==> src/rtl/md_pkg.sv <==
// Shared op codes, default latencies and FSM encoding for the E-stage multiply/divide issue logic.
package md_pkg;

  localparam logic [3:0] MD_NONE  = 4'd0;
  localparam logic [3:0] MD_MULT  = 4'd1;
  localparam logic [3:0] MD_MULTU = 4'd2;
  localparam logic [3:0] MD_DIV   = 4'd3;
  localparam logic [3:0] MD_DIVU  = 4'd4;
  localparam logic [3:0] MD_MTLO  = 4'd5;
  localparam logic [3:0] MD_MTHI  = 4'd6;
  localparam logic [3:0] MD_MF    = 4'd7;
  localparam logic [3:0] MD_SWAP  = 4'd8;

  localparam int unsigned MUL_CYCLES_DFLT = 5;
  localparam int unsigned DIV_CYCLES_DFLT = 10;

  typedef enum logic [1:0] {StIdle, StMul, StDiv} md_state_e;

  // Codes 9..15 are not MD-class: they never stall and never start the unit.
  function automatic logic is_md_op(input logic [3:0] op);
    return (op >= MD_MULT) && (op <= MD_SWAP);
  endfunction

  function automatic logic is_start_op(input logic [3:0] op);
    return (op >= MD_MULT) && (op <= MD_DIVU);
  endfunction

  function automatic logic is_mul_op(input logic [3:0] op);
    return (op == MD_MULT) || (op == MD_MULTU);
  endfunction

endpackage

==> src/rtl/md_busy_counter.sv <==
// Loadable down-counter that stops at zero; busy flags a nonzero count.
module md_busy_counter #(
  parameter int unsigned CNT_W = 4
) (
  input  logic             clk,
  input  logic             reset,
  input  logic             load,
  input  logic [CNT_W-1:0] load_val,
  output logic [CNT_W-1:0] cnt,
  output logic             busy
);

  logic [CNT_W-1:0] cnt_q;

  always_ff @(posedge clk) begin
    if (reset) begin
      cnt_q <= '0;
    end else if (load) begin
      cnt_q <= load_val;
    end else if (cnt_q != '0) begin
      cnt_q <= cnt_q - CNT_W'(1);
    end
  end

  assign cnt  = cnt_q;
  assign busy = (cnt_q != '0);

endmodule

==> src/rtl/md_issue_ctrl.sv <==
// Registers the MD op from D into E, tracks the unit's busy window and stalls D on MD hazards.
module md_issue_ctrl
  import md_pkg::*;
#(
  parameter int unsigned MUL_CYCLES = MUL_CYCLES_DFLT,
  parameter int unsigned DIV_CYCLES = DIV_CYCLES_DFLT,
  parameter int unsigned CNT_W      = 4,
  parameter int unsigned STAT_W     = 16
) (
  input  logic              clk,
  input  logic              reset,
  input  logic [3:0]        D_MDOp,
  input  logic              D_Valid,
  input  logic              E_Clear,
  output logic [3:0]        E_MDControl,
  output logic              Start,
  output logic              Busy,
  output logic              D_Stall,
  output logic [STAT_W-1:0] StallCnt
);

  md_state_e        state_q, state_d;
  logic [3:0]       e_op_q;
  logic [STAT_W-1:0] stall_cnt_q;
  logic             load;
  logic [CNT_W-1:0] load_val;
  logic [CNT_W-1:0] cnt;
  logic             busy;

  md_busy_counter #(
    .CNT_W (CNT_W)
  ) u_busy_counter (
    .clk      (clk),
    .reset    (reset),
    .load     (load),
    .load_val (load_val),
    .cnt      (cnt),
    .busy     (busy)
  );

  assign E_MDControl = e_op_q;
  assign Busy        = busy;
  assign Start       = is_start_op(e_op_q) && !busy;
  // HI/LO accesses must also wait for the result, so every MD-class op stalls.
  assign D_Stall     = D_Valid && is_md_op(D_MDOp) && (Start || busy);
  assign StallCnt    = stall_cnt_q;

  always_comb begin
    state_d  = state_q;
    load     = 1'b0;
    load_val = '0;
    unique case (state_q)
      StIdle: begin
        if (Start) begin
          load = 1'b1;
          if (is_mul_op(e_op_q)) begin
            state_d  = StMul;
            load_val = CNT_W'(MUL_CYCLES);
          end else begin
            state_d  = StDiv;
            load_val = CNT_W'(DIV_CYCLES);
          end
        end
      end
      StMul, StDiv: begin
        // Leave on the edge that loads zero into the counter.
        if (cnt <= CNT_W'(1)) begin
          state_d = StIdle;
        end
      end
      default: state_d = StIdle;
    endcase
  end

  always_ff @(posedge clk) begin
    if (reset) begin
      state_q <= StIdle;
    end else begin
      state_q <= state_d;
    end
  end

  always_ff @(posedge clk) begin
    if (reset) begin
      e_op_q <= MD_NONE;
    end else if (E_Clear || D_Stall) begin
      e_op_q <= MD_NONE;
    end else begin
      e_op_q <= D_Valid ? D_MDOp : MD_NONE;
    end
  end

  always_ff @(posedge clk) begin
    if (reset) begin
      stall_cnt_q <= '0;
    end else if (D_Stall && (stall_cnt_q != '1)) begin
      stall_cnt_q <= stall_cnt_q + STAT_W'(1);
    end
  end

endmodule

==> config.mk <==
export PLATFORM = ihp-sg13g2
export DESIGN_NAME = md_issue_ctrl
export DESIGN_NICKNAME = d
export VERILOG_FILES = /design/src/rtl/md_pkg.sv /design/src/rtl/md_busy_counter.sv /design/src/rtl/md_issue_ctrl.sv
export SDC_FILE = /design/constraint.sdc
export NUM_CORES = 1
export LEC_CHECK = 0
export ABC_AREA = 1
export BUFFER_PORTS_ARGS = -buffer_cell sg13g2_buf_2
export CAP_MARGIN = 15
export CORE_MARGIN = 22
export CORE_UTILIZATION = 61
export CTS_BUF_LIST = sg13g2_buf_4
export CTS_CLUSTER_DIAMETER = 120
export DETAILED_ROUTE_END_ITERATION = 8
export MAX_ROUTING_LAYER = Metal4
export PLACE_DENSITY = 0.95
export SYNTH_ARGS = -nofsm -noshare
export SYNTH_HDL_FRONTEND = slang
export SYNTH_SLANG_ARGS = --single-unit
==> constraint.sdc <==
create_clock -name clk -period 2.1 [get_ports clk]
set_input_delay 0.105 -clock clk [delete_from_list [all_inputs] [get_ports clk]]
set_output_delay 0.105 -clock clk [all_outputs]
set_load 0.05 [all_outputs]
; Word-level counts from Yosys, hierarchy flattened
; Cells that the tools add are included.
[classes]
n_addsub = 2
magnitude_cmp = 5
eq_ne = 7
mux = 11
bitwise = 1
n_reduce_logical = 16
[op_table]
columns = cell, n
row1 = 4-bit 2-to-1 mux, 5
row2 = 16-bit by 1-bit adder with 16-bit output (second input constant), 1
row3 = 16-bit inequality test (second input constant), 1
row4 = 4-bit by 1-bit >= comparator with 1-bit output (second input constant), 2
row5 = 1-bit logical AND, 6
row6 = 2-bit 2-to-1 mux, 3
row7 = 4-bit by 1-bit == test with 1-bit output (second input constant), 1
row8 = 4-bit by 2-bit == test with 1-bit output (second input constant), 1
row9 = 4-bit by 1-bit <= comparator with 1-bit output (second input constant), 1
row10 = 4-bit by 3-bit <= comparator with 1-bit output (second input constant), 1
row11 = 4-bit <= comparator (second input constant), 1
row12 = 2-bit inequality test (second input constant), 2
row13 = 2-bit one-hot mux with 2 select lines, 1
row14 = 4-bit nonzero test, 1
row15 = 4-bit by 1-bit subtractor with 4-bit output (second input constant), 1
row16 = 1-bit logical OR, 3
row17 = 3-bit OR reduction, 1
row18 = 2-bit by 1-bit == test with 1-bit output (second input constant), 1
row19 = 2-bit == test (second input constant), 1
row20 = 2-bit logical NOT, 1
row21 = 1-bit 2-to-1 mux, 2
row22 = 2-bit AND reduction, 1
row23 = 2-bit nonzero test, 1
row24 = 2-bit OR reduction, 1
row25 = other kinds (2), 2
[totals]
register_bits = 26
input_bits = 8
out_inout_bits = 23
wordCells = 46

; Logic depth before layout (Yosys ltp)
; Gate-level depths: netlist (run 1).
[logic_depth]
depth_word = 7
mapped_depth = 12
mapped_depth_nobuf = 11

; By module
; From an unflattened synthesis (run 1), not the netlist that was laid out.
[unflattened]
cells_unflattened = 184
area_unflattened_um2 = 2612.7
[by_module_without_submodules]
columns = module, instances, cells_per_inst, area_per_inst_um2, seq_area_each_um2
row1 = md_issue_ctrl, 1, 154, 2195.4, 1077.8
row2 = md_busy_counter, 1, 30, 417.3, 196.0

; Least setup slack after synthesis (run 1)
; Ideal clock, no wire load.
[synth_timing]
path_kind = register to register
from = reg stall_cnt_q[0], in the netlist StallCnt[0]
to = reg stall_cnt_q[1], in the netlist StallCnt[1]
setup_ns = 0.121
arrival_ns = 1.519
required_ns = 1.979
slack_ns = 0.460
path_stages_with_launch = 13
path_buffers = 2
synth_period_minus_slack_ns = 1.640
cell_sequence = dfrbpq_1 -> nand2_2 -> nor3_2 -> nand4_1 -> nor3_2 -> nand3_1 -> nor3_2 -> nand3_1 -> buf_4 -> buf_16 -> nand3_1 -> nand2_1 -> nor2_1
[synth_via]
elab_chain_len = 2
word_cells_on_any_way = 3
cone_classes = 1 x add/sub / 1 x eq/ne / 1 x reduce/logical
[synth_lines]
columns = item, line_no
row1 = start: declaration, md_issue_ctrl.sv:24  ; logic [STAT_W-1:0] stall_cnt_q;
row2 = start signal: assignment, md_issue_ctrl.sv:97  ; stall_cnt_q <= stall_cnt_q + STAT_W'(1);
row3 = "parallel branches: the longest is 2 deep, another holds 16-bit by 1-bit adder with 16-bit output", n/a
; Parallel ways; which one is timed is not known.
; A chain may end at the register's enable or synchronous reset.

; Worst setup path in the final report (run 1)
[layout_timing]
from = reg stall_cnt_q[0], in the netlist StallCnt[0]
to = reg stall_cnt_q[6], in the netlist StallCnt[6]
; Same word-level chain as after synthesis.

==> results.md, run 1 <==
- Leak Pwr: 64.20 nW
- Largest net degree at the start of global routing: 9
- CP Capture Type: flip-flop
- Max Slew Vio Count: 0
- Syn avg cell area: 14.84 um2
- Share of the synthesized area in the top cell type: 49.89%
- Yosys reg bits: 26
- Core area: 3890 um2
- Setup bufs post-CTS: 0
- Register area share after synthesis: 49.89%
- First-pass detailed-route iteration total: 4
- Vias per cell: 5.068
- Crit path time final: 1.722 ns
- Max-Cap Viols: 0
- Taps Inserted: 0
- Vias: 1196
- Most frequent cells in the layout: 30 x buf_2, 28 x nand2_1, 26 x dfrbpq_1, 26 x tiehi, 21 x inv_1
- Unique cell type count in the Yosys netlist: 22
- Type of the worst setup path: flip-flop to flip-flop
- Total congestion overflow: 0
- CTS tree: built
- Max VDD drop: 0.002180 V
- P per Cell Area: 396.8 nW/um2
- Least-Margin Pin Slew: 0.1638 ns
- IO Count: 31
- Commonest non-fill, non-tap cell in the layout: buf_2
- Hold Crit Class: input port to flip-flop
- Worst-path clk slew: 0.05 ns
- Metal3 wire len: 1.633 mm
- Post-synthesis cell count: 172
- RSZ-0062 raised after global routing: no
- Clk root buf: buf_4
- FILL cells: 185
- Mapped cell area: 2553 um2
- WP data arrival: 1.80 ns
- Top post-synthesis cells by area: dfrbpq_1 50%, nand2_1 8.0%, a21oi_1 7.1%
- Max transition margin: 93.47%
- Startpoint Class: flip-flop
- Worst Path Max Fanout: 8
- Yosys warns: 1
- HPWL Detailed: 3.549 mm
- Post-CTS sizing: 0
- Final wirelength: 4.334 mm
- Vert. Die Dim: 108.7 um
- Drt drc: 0
- Hold depth: 2
- WL per Instance: 18.36 um
- Layout cell share with drive strength beyond 1: 17.80%
- Layout Nets: 244
- Setup TNS: 0 ns
- Part of the cycle the worst path needs: 81.99%
- First-pass GRT wire length: 7.185 mm
- Critical path required time: 2.17 ns
- Gp weighted congestion: 0.6368
- CTS max path bufs: 2
- Vias in the first global route: 1160
- DR WL Metal4: 142 um
- Port Buffers: 30
- Cells on worst reg2reg path: 11
- # clock sinks: 26
- Largest area contributor in the netlist: dfrbpq_1
- Final-report hold violation count: 0
- Outcome: complete, no violations
- DRT iter0 DRCs: 79
- # hold bufs at CTS: 0
- Hold WS: 0.06561 ns
- GRT Util Overall: 7.586%
- Antenna Nets Post-Route: 0
- Die width: 108.7 um
- Initial Util: 65.62%
- Metal2 WL: 2.558 mm
- Skew-Pair Late Insertion Delay: 0.19 ns
- Final Skew: 0.002146 ns
- H-tree depth: 2
- DR top layer: Metal4
- Row cnt: 16
- Pins over their fanout limit: 0
- Initial antenna violation count: 0
- TritonCTS Buffers: 5
- Final setup fails: 0
- Fmax: 0.5808 GHz
- Inserted Diodes: 0
- Die area: 11810 um2
- Area Overhead vs Synth: 19.55%
## area by class of cell
| class | instances | area [um2] | share of cell area [%] |
|---|---|---|---|
| repair buffers | 36 | 315.7 | 10.34 |
| multi-input cells | 121 | 1080 | 35.37 |
| flip-flops and latches | 26 | 1274 | 41.74 |
| clock buffers | 5 | 72.58 | 2.378 |
| inverters | 20 | 110.7 | 3.627 |
| tie cells | 26 | 188.7 | 6.183 |
| clock inverters | 2 | 10.89 | 0.3567 |
## flip-flops by register name, indices dropped and copies added (netlist names)
name / cells
E_MDControl: 4
u_busy_counter.cnt: 4
StallCnt: 16
state_q: 2
## worst max-delay path: stages (launching register included)
cell	delay, ns
dfrbpq_1	0.24
nand2_2	0.09
nor3_2	0.12
nand4_1	0.16
nor3_2	0.12
nand3_1	0.18
nor3_2	0.13
nand3_1	0.15
buf_1	0.18
nand2_1	0.08
nand2_1	0.07
a21oi_1	0.07
## logic make-up after synthesis
kind of cell | Yosys count | synth area share, %
XOR/XNOR | 6 | 3.412
other | 1 | 0.2843
buffers and inverters | 24 | 7.534
AND/OR/NAND/NOR | 91 | 30.21
flip-flops | 26 | 49.89
AO/OA/AOI/OAI | 24 | 8.671
## per-layer routing
| layer | vias to the layer above | GRT usage, % |
|---|---|---|
| Metal4 | 0 | 0.2397 |
| Metal2 | 493 | 15.18 |
| Metal5 | - | - |
| Metal1 | 679 | - |
| Metal3 | 24 | 7.401 |
## cells in the mapped netlist (all sizes together)
cell type and count:
a21o 1, a21oi 20, and2 2, buf 4, dfrbpq 26, inv 20, nand2 31, nand2b 4
nand3 14, nand3b 1, nand4 1, nor2 20, nor2b 6, nor3 12, o21ai 3, tiehi 1
xnor2 6
## report_power, final
group	internal [W]	switching, W	total (W)
Combinational	0.0000876	0.000182	0.000269
Clock	0.0000908	0.000102	0.000193
Sequential	0.000727	0.0000213	0.000749
## stage by stage
stage / area [um2] / utilization (%) / setup slack (ns) / cells / power, W
global placement: 2968 / 76.31 / 0.4901 / 229 / 0.001021
CTS: 3052 / 78.45 / 0.3759 / 236 / 0.001220
detailed placement: 2968 / 76.31 / 0.3974 / 229 / 0.001028
finish: 3052 / 78.45 / 0.3782 / 236 / 0.001211
global route: 3052 / 78.45 / 0.1714 / 236 / 0.001267
floorplan: 2734 / - / 0.4600 / 197 / 0.0009581
## path summary, 6_finish.rpt
path | from | endpoint | slack, ns
hold / removal | D_MDOp[2] | E_MDControl[2]$_SDFF_PP0_ | 0.07
hold reg to reg | u_busy_counter.cnt[0]$_SDFFE_PP0P_ | u_busy_counter.cnt[0]$_SDFFE_PP0P_ | 0.28
setup / recovery | StallCnt[0]$_SDFFE_PP0P_ | StallCnt[6]$_SDFFE_PP0P_ | 0.38
setup reg to reg | StallCnt[0]$_SDFFE_PP0P_ | StallCnt[6]$_SDFFE_PP0P_ | 0.38
Note: power is estimated with default switching activity, not from simulation.
==> inputs of run 2 (changes only) <==
Settings changed: ABC_AREA 1 to 0, CORE_UTILIZATION 61 to 51, PLACE_DENSITY 0.95 to 0.9.
Clock period 2.1 ns to 1.4 ns, I/O delays scaled along.
==> run 2 against run 1 <==
Net effect: die area grew 13%; utilization is 13 points lower; area after synthesis up 2.3%; critical endpoint is now D_Stall; highest routed layer unchanged.
==> results.md, run 2 <==
- Max FFs per register: 16
- Skew-Pair Late Insertion Delay: 0.20 ns
- CP Capture Type: output port
- Post-CTS sizing: 0
- CTS max path bufs: 2
- Sw Pwr: 0.0003906 W
- Buf/Inv on CP: 2
- Gp weighted congestion: 0.6227
- Worst-path clk slew: 0.05 ns
- Taps Inserted: 0
- Internal: 0.001297 W
- Crit path time final: 1.267 ns
- Most frequent cell after synthesis: dfrbpq_1
- Final wirelength: 4.657 mm
- Vert. Die Dim: 115.6 um
- Die area: 13360 um2
- Clk root buf: buf_4
- Largest area contributor in the netlist: dfrbpq_1
- Commonest non-fill, non-tap cell in the layout: buf_2
- # hold bufs at CTS: 0
- Type of the worst setup path: flip-flop to output port
- # clock sinks: 26
- Share of the synthesized area in the top cell type: 48.75%
- Top post-synthesis cells by area: dfrbpq_1 49%, mux2_1 5.6%, nor3_1 4.9%
- Die width: 115.6 um
- Worst R2R Start: u_busy_counter.cnt[2]$_SDFFE_PP0P_
- Initial antenna violation count: 0
- Least-Margin Pin Slew: 0.2388 ns
- Final Skew: 0.002423 ns
- Metal2 WL: 2.612 mm
- Layout cell share with drive strength beyond 1: 17.98%
- Max transition margin: 90.48%
- Outcome: complete, no violations
- Most frequent cells in the layout: 31 x buf_2, 26 x dfrbpq_1, 26 x tiehi, 17 x nor2_1, 14 x nor3_1
- First-pass GRT wire length: 7.552 mm
- Delay-heaviest family, CP: simple AND/OR/NAND/NOR gates
- Hold Crit Class: input port to flip-flop
- Leak Pwr: 111.2 nW
- Largest net degree at the start of global routing: 9
- RSZ-0062 raised after global routing: no
- Yosys reg bits: 26
- Row cnt: 18
- Inserted Diodes: 0
- WL per Instance: 20.43 um
- HPWL Detailed: 3.786 mm
- Max-Cap Viols: 0
- DR WL Metal4: 73 um
- Setup TNS: 0 ns
- Drt drc: 0
- Crit path cell chain: or3_1, nor2_1, a21o_1, inv_2, buf_2
- Mapped cell area: 2613 um2
- WP data arrival: 1.20 ns
- Fmax: 0.7894 GHz
- First-pass detailed-route iteration total: 4
- H-tree depth: 2
- Worst Path Max Fanout: 8
- Sequential Power Share: 64.9%
- Part of the cycle the worst path needs: 90.48%
- Vias: 1231
- Port Buffers: 30
- Part of the power in combinational logic: 17.7%
- TritonCTS Buffers: 5
- Top cells by count, synth: 26 x dfrbpq_1, 17 x nor2_1, 14 x nor3_1
- Vias per cell: 5.399
- CP startpoint: u_busy_counter.cnt[2]$_SDFFE_PP0P_
- Min-delay src: D_MDOp[2]
- GRT Util Overall: 7.076%
- Final setup fails: 0
- Final core utilization: 65.80%
- Total congestion overflow: 0
- Core area: 4834 um2
- Max VDD drop: 0.008591 V
- Critical path required time: 1.33 ns
- CTS tree: built
- Switching share of power: 23.14%
- Antenna Nets Post-Route: 0
- Layout Nets: 236
- DRT iter0 DRCs: 57
- Synth Flop Type: dfrbpq_1
- Startpoint Class: flip-flop
- Syn avg cell area: 16.23 um2
- Yosys warns: 1
- Cells after DPL: 220
- Critical path's slowest cell: dfrbpq_1
- Initial Util: 54.05%
- Max Slew Vio Count: 0
- Crit path largest cell delay: 0.21 ns
- Metal3 wire len: 1.971 mm
- Final-report hold violation count: 0
- IO Count: 31
- Register area share after synthesis: 48.75%
- Clock power share: 17.4%
- Pins over their fanout limit: 0
- Unique cell type count in the Yosys netlist: 32
- Non-filler instance count after layout: 228
- Area Overhead vs Synth: 21.74%
- P per Cell Area: 530.6 nW/um2
- Post-synthesis cell count: 161
- Vias in the first global route: 1272
## run 2: metal layers
metal,GRT usage [%],vias to the layer above,part of all wire [%]
Metal3,7.501,18,42
Metal2,13.59,517,56
Metal5,-,-,0
Metal1,-,696,-
Metal4,0,0,1.6
## run 2: logic make-up after synthesis
kind of cell | Yosys count | share of synthesized area [%]
muxes | 8 | 5.556
DFF | 26 | 48.75
AOI/OAI and AO/OA | 23 | 8.678
other | 1 | 0.2778
buffers and inverters | 13 | 3.333
and+or+nand+nor | 87 | 31.74
xor gates and xnor gates | 3 | 1.667
## run 2: repair_timing
| action | 4_1_cts | 5_1_grt |
|---|---|---|
| endpoints found under the hold margin | 0 | 0 |
| setup buffers | 0 | 1 |
| setup endpoints to repair | 0 | 3 |
## run 2: area by class of cell
cell class / instances / area [um2]
Fill cell: 272 / 1653
Sequential cell: 26 / 1274
Multi-Input combinational cell: 121 / 1245
Timing Repair Buffer: 39 / 339.3
Tie cell: 26 / 188.7
Clock buffer: 5 / 72.58
Inverter: 9 / 50.80
Clock inverter: 2 / 10.89
## run 2: through the flow
stage	power, W	instance area, um2	hold slack [ns]	worst slack [ns]
floorplan	0.001329	2794	0.1565	0.001418
global placement	0.001400	3088	0.2336	0.1592
detailed placement	0.001409	3088	0.2348	0.1289
CTS	0.001700	3172	0.02128	0.1080
global route	0.001764	3181	0.01082	0.009991
finish	0.001688	3181	0.02723	0.1333
## run 2: power by group through the flow
stage	Combinational (W)	Clock [W]	Sequential, W
2_1_floorplan	0.000210	0	0.00112
3_3_place_gp	0.000294	0	0.00111
3_5_place_dp	0.000299	0	0.00111
4_1_cts	0.000302	0.000304	0.00110
5_1_grt	0.000334	0.000331	0.00110
6_report	0.000299	0.000294	0.00109
## run 2: worst reg2reg max path: stages (launching register included)
cell and delay (ns):
dfrbpq_1 0.21, or3_1 0.20, nor2_1 0.12, a21o_1 0.20, inv_2 0.10, nor4_2 0.16
and2_1 0.13
## run 2: worst paths after layout
kind	slack (ns)	end	depth (start not counted)
max	0.13	D_Stall	5
min	0.03	E_MDControl[2]$_SDFF_PP0_	2
max reg2reg	0.16	E_MDControl[1]$_SDFF_PP0_	6
min reg2reg	0.29	state_q[0]$_SDFFE_PP0P_	1
